==> src/rtl/pwm4_pkg.sv <==
// Shared constants and helpers for the 4-bit-count PWM generator.
package pwm4_pkg;

    localparam int             CNT_W    = 4;
    localparam int             DUTY_W   = 5;
    localparam int             DUTY_MAX = 16;
    localparam logic [CNT_W-1:0] CNT_LAST = 4'hF;
    localparam int             PCNT_W   = 8;

    // Requests above a full period would otherwise read as "always high" only by accident.
    function automatic logic [DUTY_W-1:0] clamp_duty(input logic [DUTY_W-1:0] d);
        return (d > DUTY_W'(DUTY_MAX)) ? DUTY_W'(DUTY_MAX) : d;
    endfunction

endpackage

==> src/rtl/pwm4_seq_check.sv <==
// Sticky detector for gaps in the upstream count stream (15 -> 0 is a normal wrap).
module pwm4_seq_check
    import pwm4_pkg::*;
(
    input  logic             clk,
    input  logic             reset,
    input  logic [CNT_W-1:0] count,
    input  logic             err_clr,
    output logic             seq_err
);

    logic [CNT_W-1:0] prev_count;
    logic             prev_valid;
    logic [CNT_W-1:0] next_exp;
    logic             skip;

    assign next_exp = prev_count + CNT_W'(1);
    // The first sample after reset has no predecessor, so it is never flagged.
    assign skip     = prev_valid && (count != next_exp);

    always_ff @(posedge clk) begin
        if (reset) begin
            prev_count <= '0;
            prev_valid <= 1'b0;
            seq_err    <= 1'b0;
        end else begin
            prev_count <= count;
            prev_valid <= 1'b1;
            if (skip) begin
                seq_err <= 1'b1;
            end else if (err_clr) begin
                seq_err <= 1'b0;
            end
        end
    end

endmodule

==> src/rtl/pwm4_gen.sv <==
// PWM generator slaved to an external 4-bit counter, with a one-entry duty
// shadow register that only takes effect on period boundaries.
module pwm4_gen
    import pwm4_pkg::*;
(
    input  logic              clk,
    input  logic              reset,
    input  logic [CNT_W-1:0]  count,
    input  logic [DUTY_W-1:0] duty,
    input  logic              duty_valid,
    output logic              duty_ready,
    input  logic              err_clr,
    output logic              pwm,
    output logic              period_done,
    output logic [PCNT_W-1:0] period_cnt,
    output logic              seq_err
);

    logic [DUTY_W-1:0] duty_act;
    logic [DUTY_W-1:0] pend;
    logic              pend_full;
    logic              boundary;
    logic              xfer;

    // duty moves when duty_valid && duty_ready at a rising edge; duty_ready
    // depends only on the pending slot, never on duty_valid.
    assign duty_ready = !pend_full;
    assign xfer       = duty_valid && duty_ready;
    assign boundary   = (count == CNT_LAST);

    always_ff @(posedge clk) begin
        if (reset) begin
            duty_act    <= '0;
            pend        <= '0;
            pend_full   <= 1'b0;
            pwm         <= 1'b0;
            period_done <= 1'b0;
            period_cnt  <= '0;
        end else begin
            pwm         <= ({{(DUTY_W-CNT_W){1'b0}}, count} < duty_act);
            period_done <= boundary;
            if (boundary) begin
                period_cnt <= period_cnt + PCNT_W'(1);
            end
            // A full slot blocks xfer, so promotion and capture never collide;
            // a capture in a boundary cycle therefore waits a whole period.
            if (boundary && pend_full) begin
                duty_act  <= pend;
                pend_full <= 1'b0;
            end else if (xfer) begin
                pend      <= clamp_duty(duty);
                pend_full <= 1'b1;
            end
        end
    end

    pwm4_seq_check u_seq_check (
        .clk     (clk),
        .reset   (reset),
        .count   (count),
        .err_clr (err_clr),
        .seq_err (seq_err)
    );

endmodule

==> config.mk <==
export PLATFORM = ihp-sg13g2
export DESIGN_NAME = pwm4_gen
export DESIGN_NICKNAME = d
export VERILOG_FILES = /design/src/rtl/pwm4_pkg.sv /design/src/rtl/pwm4_seq_check.sv /design/src/rtl/pwm4_gen.sv
export SDC_FILE = /design/constraint.sdc
export NUM_CORES = 1
export LEC_CHECK = 0
export BUFFER_PORTS_ARGS = -buffer_cell sg13g2_buf_1
export CORE_MARGIN = 24
export CORE_UTILIZATION = 54
export CTS_BUF_LIST = sg13g2_buf_16
export DETAILED_ROUTE_END_ITERATION = 12
export GPL_TIMING_DRIVEN = 0
export PLACE_DENSITY = 0.8
export SLEW_MARGIN = 10
export SYNTH_ARGS = -nofsm -noshare
export SYNTH_HDL_FRONTEND = slang
export SYNTH_SLANG_ARGS = --single-unit
==> constraint.sdc <==
create_clock -name clk -period 1.16 [get_ports clk]
set_input_delay 0.058 -clock clk [delete_from_list [all_inputs] [get_ports clk]]
set_output_delay 0.058 -clock clk [all_outputs]
set_load 0.05 [all_outputs]
==> results_dict.tcl, run 1 <==
set metrics [dict create \
    run_status "complete, no violations" \
    detail_route.wirelength.metal2_um 1993 \
    p_seq_share_pct 57.1 \
    htreeDepth 2 \
    place.detailed.hpwl_um 2930 \
    syn2layout_area_growth_pct 26.82 \
    routed_wire_length_per_instance_um 19.31 \
    switching_share_pct 14.17 \
    period_needed_ps 1018 \
    worst_pin_slew_ps 243.4 \
    power.density_cell_area_nw_per_um2 796.1 \
    most_instantiated_library_cell_after_synthesis "sg13g2_dfrbpq_1" \
    worst_hold_slack_ps 105.2 \
    core_box_area_um2 3890 \
    max_cap_viol_count 0 \
    yosys_register_bits 27 \
    ys.flop_type "sg13g2_dfrbpq_1" \
    antenna_found_initial 0 \
    tap_cells 0 \
    path_common_cell "sg13g2_nand4_1" \
    critical_path.startpoint_type "flip-flop" \
    ant_nets 0 \
    wl_metal4_um 52 \
    crit_path_dat_ps 1020 \
    antenna-diode-count 0 \
    die_footprint_um2 12660 \
    relative_slew_slack_pct 90.29 \
    grt_start_max_net_pins 9 \
    yosys_warnings 1 \
    io_pins 25 \
    detailedRoute.firstIterationViolations 71 \
    cts-buffers-inserted 5 \
    clock_path_buffers 2 \
    portBuffers 23 \
    mappedNetlistArea_um2 2246 \
    topRoutingLayerUsed "Metal4" \
    min_delay_path_depth 3 \
    crit_chain "nand4_1 > nor2_2 > nand4_1 > xor2_1 > nor2_1" \
    post_cts.repair.setup_buffers 0 \
    vias_per_cell 5.103 \
    synth_top_area_share_pct 58.89 \
    synth_sequential_area_ratio_pct 58.89 \
    initial_core_util_pct 57.74 \
    weighted_congestion_reported_at_the_end_of_routability_driven_placement 0.5001 \
    crit_end_category "flip-flop" \
    main_area_contributors_after_synthesis "sg13g2_dfrbpq_1 59%, sg13g2_nand2_1 6.8%, sg13g2_nor2_1 5.2%" \
    hold_path.class "in2reg" \
    fanout_violations 0 \
    fin_setup_tns_ps 0 \
    clockPowerShare_pct 38.8 \
    finalClockSkew_ps 1.687 \
    synth_largest_area_cell "sg13g2_dfrbpq_1" \
    groute.usage.overall_pct 4.200 \
    cts.hold.buffers_added 0 \
    fin_crit_sh_pct 87.76 \
    via_count_of_the_first_global_routing_pass 931 \
    cts.sink_count 27 \
    worstRegToRegCells 5 \
    first_pass_iters 4 \
    critical-path-slowest-cell "sg13g2_dfrbpq_1" \
    route.metal3.wl_um 1507 \
    drc_errors 0 \
    p_total_mw 2.268 \
    worst-path-max-fanout 6 \
    finalWirelength_um 3553 \
    die_h_um 112.5 \
    post_route_cells_drive_above_1_share_pct 3.261 \
    p_int_mw 1.946 \
    fp.dieW_um 112.5 \
    synth.top_cells.by_count "27 x sg13g2_dfrbpq_1, 21 x sg13g2_nand2_1, 16 x sg13g2_nor2_1" \
    post_synth_num_cell_types 22 \
    grt_overflow 0 \
    latest_clock_arrival_within_the_worst_skew_pair_ps 130 \
    irDropWorstVdd_v 0.002977 \
    crit_required_ps 1160 \
    pwr-share-comb_pct 4.1 \
    max_freq_mhz 982.3 \
    cts_root_buf "sg13g2_buf_16" \
    max_stage_delay_ps 240 \
    synthesis.instances 127 \
    grt_pass1_wl_um 5587 \
    critical_path_class "reg2reg" \
    tritoncts_clock_tree "built" \
    netSwitchingPower_mw 0.3214 \
    cts_resized 0 \
    final_net_count 198 \
    detailroute.via_count 939 \
    post_synth.cell_area_avg_um2 17.69 \
    static-leakage-power_nw 78.60 \
    report.final.setup_viol 0 \
    rsz0062_at_grt "false" \
    number_of_hold_violations_in_the_final_report 0 \
    fp-row-count 16 \
    worst_setup_hold_path_clk_slew_ps 20 \
    timing_max_transition_violations_final 0 \
]
path summary, 6_finish.rpt:
kind | start | endpoint | slack, ps
min reg2reg | u_seq_check.prev_valid$_DFF_P_ | u_seq_check.seq_err$_SDFFE_PP0P_ | 290
max | period_cnt[0]$_SDFFE_PP0P_ | period_cnt[7]$_SDFFE_PP0P_ | 140
min | duty[0] | pend[0]$_SDFFE_PP0P_ | 110
max reg2reg | period_cnt[0]$_SDFFE_PP0P_ | period_cnt[7]$_SDFFE_PP0P_ | 140
placed cells by master, fill, tap and decap left out:
master | netlist | final
sg13g2_nand2_1 | 21 | 21
sg13g2_xor2_1 | 7 | 7
sg13g2_nand3_1 | 3 | 3
sg13g2_and4_1 | 1 | 1
sg13g2_a22oi_1 | 1 | 1
sg13g2_tiehi | 1 | 27
sg13g2_o21ai_1 | 5 | 5
sg13g2_dfrbpq_1 | 27 | 27
sg13g2_a221oi_1 | 2 | 2
sg13g2_and2_1 | 1 | 1
sg13g2_xnor2_1 | 4 | 4
sg13g2_nor2b_1 | 2 | 2
sg13g2_buf_1 | 3 | 28
sg13g2_inv_1 | 5 | 6
sg13g2_nor4_1 | 2 | 2
sg13g2_nand4_1 | 4 | 4
sg13g2_nand3b_1 | 5 | 5
sg13g2_buf_16 | 0 | 5
sg13g2_nor2_2 | 1 | 1
sg13g2_or2_1 | 1 | 1
sg13g2_nand2b_1 | 4 | 4
sg13g2_a21oi_1 | 11 | 11
sg13g2_nor2_1 | 16 | 16
critical path, delay by kind of cell, from the launching register on:
| family | cells | cell delay (ps) |
|---|---|---|
| XOR/XNOR | 1 | 130 |
| flip-flops | 1 | 240 |
| AND/OR/NAND/NOR | 4 | 520 |
cells by family after synthesis:
kind of cell	after synthesis	synth area share (%)
XOR/XNOR	11	7.108
flip-flops	27	58.89
AO/OA/AOI/OAI	19	8.238
other	1	0.3231
AND/OR/NAND/NOR	61	23.26
buffers and inverters	8	2.181
state kept, by name, indices dropped and copies added, names as in the netlist:
register / flops
u_seq_check.prev_count: 4
pend: 5
period_done: 1
period_cnt: 8
u_seq_check.prev_valid: 1
duty_act: 5
pend_full: 1
u_seq_check.seq_err: 1
pwm: 1
per-layer routing:
| layer | global-route usage, % | up-vias |
|---|---|---|
| Metal5 | 0 | - |
| Metal2 | 10.85 | 390 |
| Metal3 | 6.468 | 10 |
| Metal4 | 0 | 0 |
| Metal1 | - | 539 |
final cells by class:
type / count / area [um2]
Buffer: 3 / 21.77
Clock buffer: 5 / 226.8
Clock inverter: 1 / 5.443
Fill cell: 182 / 1041
Inverter: 5 / 27.22
Multi-Input combinational cell: 91 / 867.3
Sequential cell: 27 / 1323
Tie cell: 27 / 196.0
Timing Repair Buffer: 25 / 181.4
power groups by stage:
| stage | Combinational [mW] | Clock (mW) | Sequential (mW) |
|---|---|---|---|
| finish | 0.0922 | 0.880 | 1.30 |
| global route | 0.104 | 0.935 | 1.30 |
| CTS | 0.0919 | 0.896 | 1.30 |
| detailed placement | 0.0914 | 0 | 1.30 |
| global placement | 0.0869 | 0 | 1.30 |
| floorplan | 0.0546 | 0 | 1.31 |
through the flow:
step	util (%)	std cells	instance area, um2	setup WS, ps
2_1_floorplan	-	153	2435	104.6
3_3_place_gp	66.88	176	2602	90.81
3_5_place_dp	67.26	178	2616	80.77
4_1_cts	73.23	184	2849	137.4
5_1_grt	73.23	184	2849	52.51
6_report	73.23	184	2849	142.0
Note: power is estimated with default switching activity, not from simulation.
==> run 2: changes to the inputs <==
GPL_ROUTABILITY_DRIVEN = 0   (was unset)
REMOVE_ABC_BUFFERS = 1   (was unset)
==> results_dict.tcl, run 2 (synthesis results as in run 1) <==
set metrics [dict create \
    ant_nets 0 \
    final_cells 184 \
    min_delay_path_depth 3 \
    antenna_found_initial 0 \
    detailedRoute.firstIterationViolations 53 \
    static-leakage-power_nw 81.37 \
    rsz0062_at_grt "false" \
    top_register "period_cnt" \
    place.detailed.hpwl_um 2980 \
    min-delay-start "duty[0]" \
    vias_per_cell 5.071 \
    first_pass_iters 4 \
    core_box_area_um2 3890 \
    critical_path.startpoint_type "flip-flop" \
    worstRegToRegCells 5 \
    reg2reg_from "period_cnt[0]$_SDFFE_PP0P_" \
    final_core_util_pct 73.23 \
    initial_core_util_pct 57.74 \
    fin_setup_tns_ps 0 \
    final_net_count 198 \
    io_pins 25 \
    groute.usage.overall_pct 4.209 \
    cts_root_buf "sg13g2_buf_16" \
    worst_setup_hold_path_clk_slew_ps 20 \
    number_of_hold_violations_in_the_final_report 0 \
    final_cell_mix "28 x sg13g2_buf_1, 27 x sg13g2_dfrbpq_1, 27 x sg13g2_tiehi" \
    die_h_um 112.5 \
    syn2layout_area_growth_pct 26.82 \
    antenna-diode-count 0 \
    crit_path_dat_ps 1020 \
    via_count_of_the_first_global_routing_pass 961 \
    worst_r2r_endpoint "period_cnt[7]$_SDFFE_PP0P_" \
    grt_overflow 0 \
    biggestRegsByFlops "period_cnt: 8 flops, duty_act: 5 flops, pend: 5 flops" \
    worst_pin_slew_ps 260.0 \
    latest_clock_arrival_within_the_worst_skew_pair_ps 130 \
    nFillCells 176 \
    worst-path-max-fanout 6 \
    cts.sink_count 27 \
    post_route_cells_drive_above_1_share_pct 3.261 \
    routed_wire_length_per_instance_um 19.92 \
    crit_end_category "flip-flop" \
    max_freq_mhz 986.6 \
    critical_path_class "reg2reg" \
    dp.cells 178 \
    cts.hold.buffers_added 0 \
    timing_max_transition_violations_final 0 \
    power.density_cell_area_nw_per_um2 796.2 \
    tritoncts_clock_tree "built" \
    irDropWorstVdd_v 0.002491 \
    hold_path.class "in2reg" \
    fanout_violations 0 \
    grt_start_max_net_pins 9 \
    finalWirelength_um 3665 \
    cts-buffers-inserted 5 \
    p_total_mw 2.268 \
    relative_slew_slack_pct 89.63 \
    drc_errors 0 \
    fin_crit_sh_pct 87.38 \
    clock_path_buffers 2 \
    period_needed_ps 1014 \
    final_common_cell "sg13g2_buf_1" \
    preCtsSetupSlack_ps 54.30 \
    fp.dieW_um 112.5 \
    largest_register_ff_count 8 \
    grt_pass1_wl_um 5796 \
    post_cts.repair.setup_buffers 0 \
    worst_hold_path.endpoint "pend[0]$_SDFFE_PP0P_" \
    htreeDepth 2 \
    fp-row-count 16 \
    report.final.setup_viol 0 \
    run_status "complete, no violations" \
    die_footprint_um2 12660 \
    cts_resized 0 \
    final_critical_path_setup_slack_ps 146.4 \
    max_cap_viol_count 0 \
    portBuffers 24 \
    crit_required_ps 1170 \
    tap_cells 0 \
    finalClockSkew_ps 0.8749 \
    detailroute.via_count 933 \
    reg2reg_slack_ps 150 \
]
## run 2: cell type report
cell class | instances | area (um2) | share of cell area (%)
sequential | 27 | 1323 | 46.43
clock inverter | 1 | 5.443 | 0.1911
timing repair buffer | 28 | 203.2 | 7.134
clock buffer | 5 | 226.8 | 7.962
tie | 27 | 196.0 | 6.879
multi-input combinational | 91 | 867.3 | 30.45
inverter | 5 | 27.22 | 0.9554
## run 2: critical path, stage by stage, from the launching register on
cell and delay (ps):
sg13g2_dfrbpq_1 230, sg13g2_nand4_1 130, sg13g2_nor2_2 140, sg13g2_nand4_1 170
sg13g2_xor2_1 140, sg13g2_nor2_1 70
## run 2: worst max path at each step
stage | depth (start not counted) | from | slack [ps] | end
global placement | 6 | count[3] | 70 | period_cnt[7]$_SDFFE_PP0P_
CTS | 5 | period_cnt[0]$_SDFFE_PP0P_ | 140 | period_cnt[7]$_SDFFE_PP0P_
detailed placement | 6 | count[0] | 50 | period_cnt[7]$_SDFFE_PP0P_
floorplan | 5 | period_cnt[1]$_SDFFE_PP0P_ | 100 | period_cnt[7]$_SDFFE_PP0P_
finish | 5 | period_cnt[0]$_SDFFE_PP0P_ | 150 | period_cnt[7]$_SDFFE_PP0P_
global route | 5 | period_cnt[0]$_SDFFE_PP0P_ | 50 | period_cnt[7]$_SDFFE_PP0P_
## run 2: metal layers
metal   track usage, %  share of wire (%)  wire [um]  up-vias
Metal1               -                  -          -      541
Metal2           11.23                 59       2150      383
Metal3           6.208                 40       1481        9
Metal4               0               0.90         33        0
Metal5               0                  0          0        -
## run 2: metrics by stage
| stage | area, um2 | hold slack (ps) |
|---|---|---|
| 4_1_cts | 2849 | 104.4 |
| 3_3_place_gp | 2587 | 238.9 |
| 6_report | 2849 | 105.4 |
| 5_1_grt | 2849 | 112.2 |
| 3_5_place_dp | 2616 | 246.0 |
| 2_1_floorplan | 2413 | 110.7 |
## run 2: power breakdown
part           switching (mW)  total, mW  internal, mW
Clock                   0.250      0.880         0.630
Combinational          0.0623     0.0928        0.0305
Sequential            0.00950       1.30          1.29
==> run 3: changes to the inputs <==
RECOVER_POWER = 100   (was unset)
SLEW_MARGIN = 20   (was 10)
clock period = 0.96 ns   (was 1.16 ns; I/O delays follow)
==> results_dict.tcl, run 3 (synthesis results as in run 1) <==
set metrics [dict create \
    run_status "complete, no violations" \
    place.detailed.hpwl_um 2980 \
    routed_wire_length_per_instance_um 19.98 \
    hold_path.class "in2reg" \
    fanout_violations 0 \
    path_delay_family "simple AND/OR/NAND/NOR gates" \
    syn2layout_area_growth_pct 28.27 \
    ant_nets 0 \
    htreeDepth 2 \
    cp_num_buf_inv 0 \
    die_footprint_um2 12660 \
    crit_path_dat_ps 950 \
    initial_core_util_pct 57.74 \
    finalClockSkew_ps 0.8767 \
    groute.usage.overall_pct 4.225 \
    cts.hold.buffers_added 0 \
    vias_per_cell 5.064 \
    fp.dieW_um 112.5 \
    final_cell_mix "32 x sg13g2_buf_1, 27 x sg13g2_tiehi, 25 x sg13g2_dfrbpq_1" \
    core_box_area_um2 3890 \
    worst_pin_slew_ps 224.5 \
    critical_path.startpoint_type "flip-flop" \
    crit_end_category "flip-flop" \
    fin_crit_sh_pct 98.34 \
    tritoncts_clock_tree "built" \
    power.density_cell_area_nw_per_um2 951.6 \
    crit_required_ps 970 \
    io_pins 25 \
    worst-path-max-fanout 3 \
    cts-buffers-inserted 5 \
    max_freq_mhz 1059 \
    first_pass_iters 4 \
    path_common_cell "sg13g2_nand4_1" \
    route.metal3.wl_um 1487 \
    final_critical_path_setup_slack_ps 15.97 \
    rsz0062_at_grt "true" \
    finalWirelength_um 3757 \
    antenna-diode-count 0 \
    crit_chain "nand4_1 > nor2_2 > nand4_1 > xor2_1 > nor2_1" \
    drc_errors 0 \
    period_needed_ps 944.0 \
    worstRegToRegCells 5 \
    detailedRoute.firstIterationViolations 66 \
    largest_register_ff_count 8 \
    preCtsSetupSlack_ps -135.7 \
    reg2reg_slack_ps 20 \
    worst_hold_slack_ps 95.37 \
    irDropWorstVdd_v 0.003011 \
    cp_launch_point "period_cnt[3]$_SDFFE_PP0P_" \
    fp-row-count 16 \
    cts_root_buf "sg13g2_buf_16" \
    relative_slew_slack_pct 91.05 \
    final_net_count 202 \
    critical_path_depth 5 \
    number_of_hold_violations_in_the_final_report 0 \
    portBuffers 24 \
    worst_setup_hold_path_clk_slew_ps 20 \
    dp.cells 178 \
    final_cells 188 \
    dpl-instance-area_um2 2616 \
    post_route_cells_drive_above_1_share_pct 4.255 \
    critical-path-slowest-cell "sg13g2_dfrbpq_1" \
    top_register "period_cnt" \
    final_common_cell "sg13g2_buf_1" \
    worst_r2r_endpoint "period_cnt[7]$_SDFFE_PP0P_" \
    grt_overflow 0 \
    critical_path_class "reg2reg" \
    antenna_found_initial 0 \
    report.final.setup_viol 0 \
    latest_clock_arrival_within_the_worst_skew_pair_ps 130 \
    topRoutingLayerUsed "Metal4" \
    biggestRegsByFlops "period_cnt: 8 flops, duty_act: 5 flops, pend: 5 flops" \
    tap_cells 0 \
    grt_pass1_wl_um 5810 \
    max_cap_viol_count 0 \
    final_core_util_pct 74.07 \
    detail_route.wirelength.metal2_um 2224 \
    static-leakage-power_nw 80.39 \
    max_stage_delay_ps 200 \
    clock_path_buffers 2 \
    detailroute.via_count 952 \
    reg2reg_from "period_cnt[3]$_SDFFE_PP0P_" \
    cts.sink_count 27 \
    fin_area_um2 2881 \
    crit_end "period_cnt[7]$_SDFFE_PP0P_" \
    timing_max_transition_violations_final 0 \
    grt_start_max_net_pins 9 \
    via_count_of_the_first_global_routing_pass 961 \
    wl_metal4_um 45 \
    die_h_um 112.5 \
]
[run 3: cell types whose count changed in the layout (fill, tap and decap cells not counted)]
| cell | delta |
|---|---|
| sg13g2_buf_1 | +4 |
| sg13g2_dfrbpq_1 | -2 |
| sg13g2_dfrbpq_2 | +2 |
[run 3: power by group]
| part | switching [mW] | internal, mW | total [mW] |
|---|---|---|---|
| registers | 0.0110 | 1.55 | 1.57 |
| clock network | 0.301 | 0.761 | 1.06 |
| logic | 0.0761 | 0.0376 | 0.114 |
[run 3: final cells by class]
class	instances	area [um2]
inverter	5	27.22
tie	27	196.0
multi-input combinational	91	867.3
sequential	27	1326
clock inverter	1	5.443
timing repair buffer	32	232.2
clock buffer	5	226.8
fill	170	1009
[run 3: timing repair]
action	in CTS	in global routing
pin swaps	3	5
endpoints found under the setup margin	1	7
hold endpoints to repair	0	0
setup buffers	1	3
resized for setup	1	1
[run 3: worst min-delay path by stage]
| stage | startpoint | end | slack [ps] | cells after the start |
|---|---|---|---|---|
| 2_1_floorplan | reset | duty_act[0]$_SDFFE_PP0P_ | 100 | 1 |
| 3_3_place_gp | duty[2] | pend[2]$_SDFFE_PP0P_ | 230 | 3 |
| 3_5_place_dp | duty[0] | pend[0]$_SDFFE_PP0P_ | 240 | 3 |
| 4_1_cts | duty[0] | pend[0]$_SDFFE_PP0P_ | 90 | 3 |
| 5_1_grt | duty[0] | pend[0]$_SDFFE_PP0P_ | 100 | 3 |
| 6_report | duty[0] | pend[0]$_SDFFE_PP0P_ | 100 | 3 |
[run 3: per-layer routing]
| layer | up-vias | track usage (%) |
|---|---|---|
| Metal5 | - | 0 |
| Metal4 | 0 | 0 |
| Metal3 | 9 | 6.180 |
| Metal2 | 395 | 11.35 |
| Metal1 | 548 | - |
[run 3: tightest hold or removal path, cell delays in order]
cell	delay (ps)
sg13g2_buf_1	50
sg13g2_nand3b_1	40
sg13g2_a21oi_1	50
[run 3: metrics by stage]
stage	TNS [ps]	power [mW]
floorplan	-169.9	1.640
global placement	-374.0	1.677
detailed placement	-599.0	1.687
CTS	0	2.753
global route	-70.14	2.811
finish	0	2.742
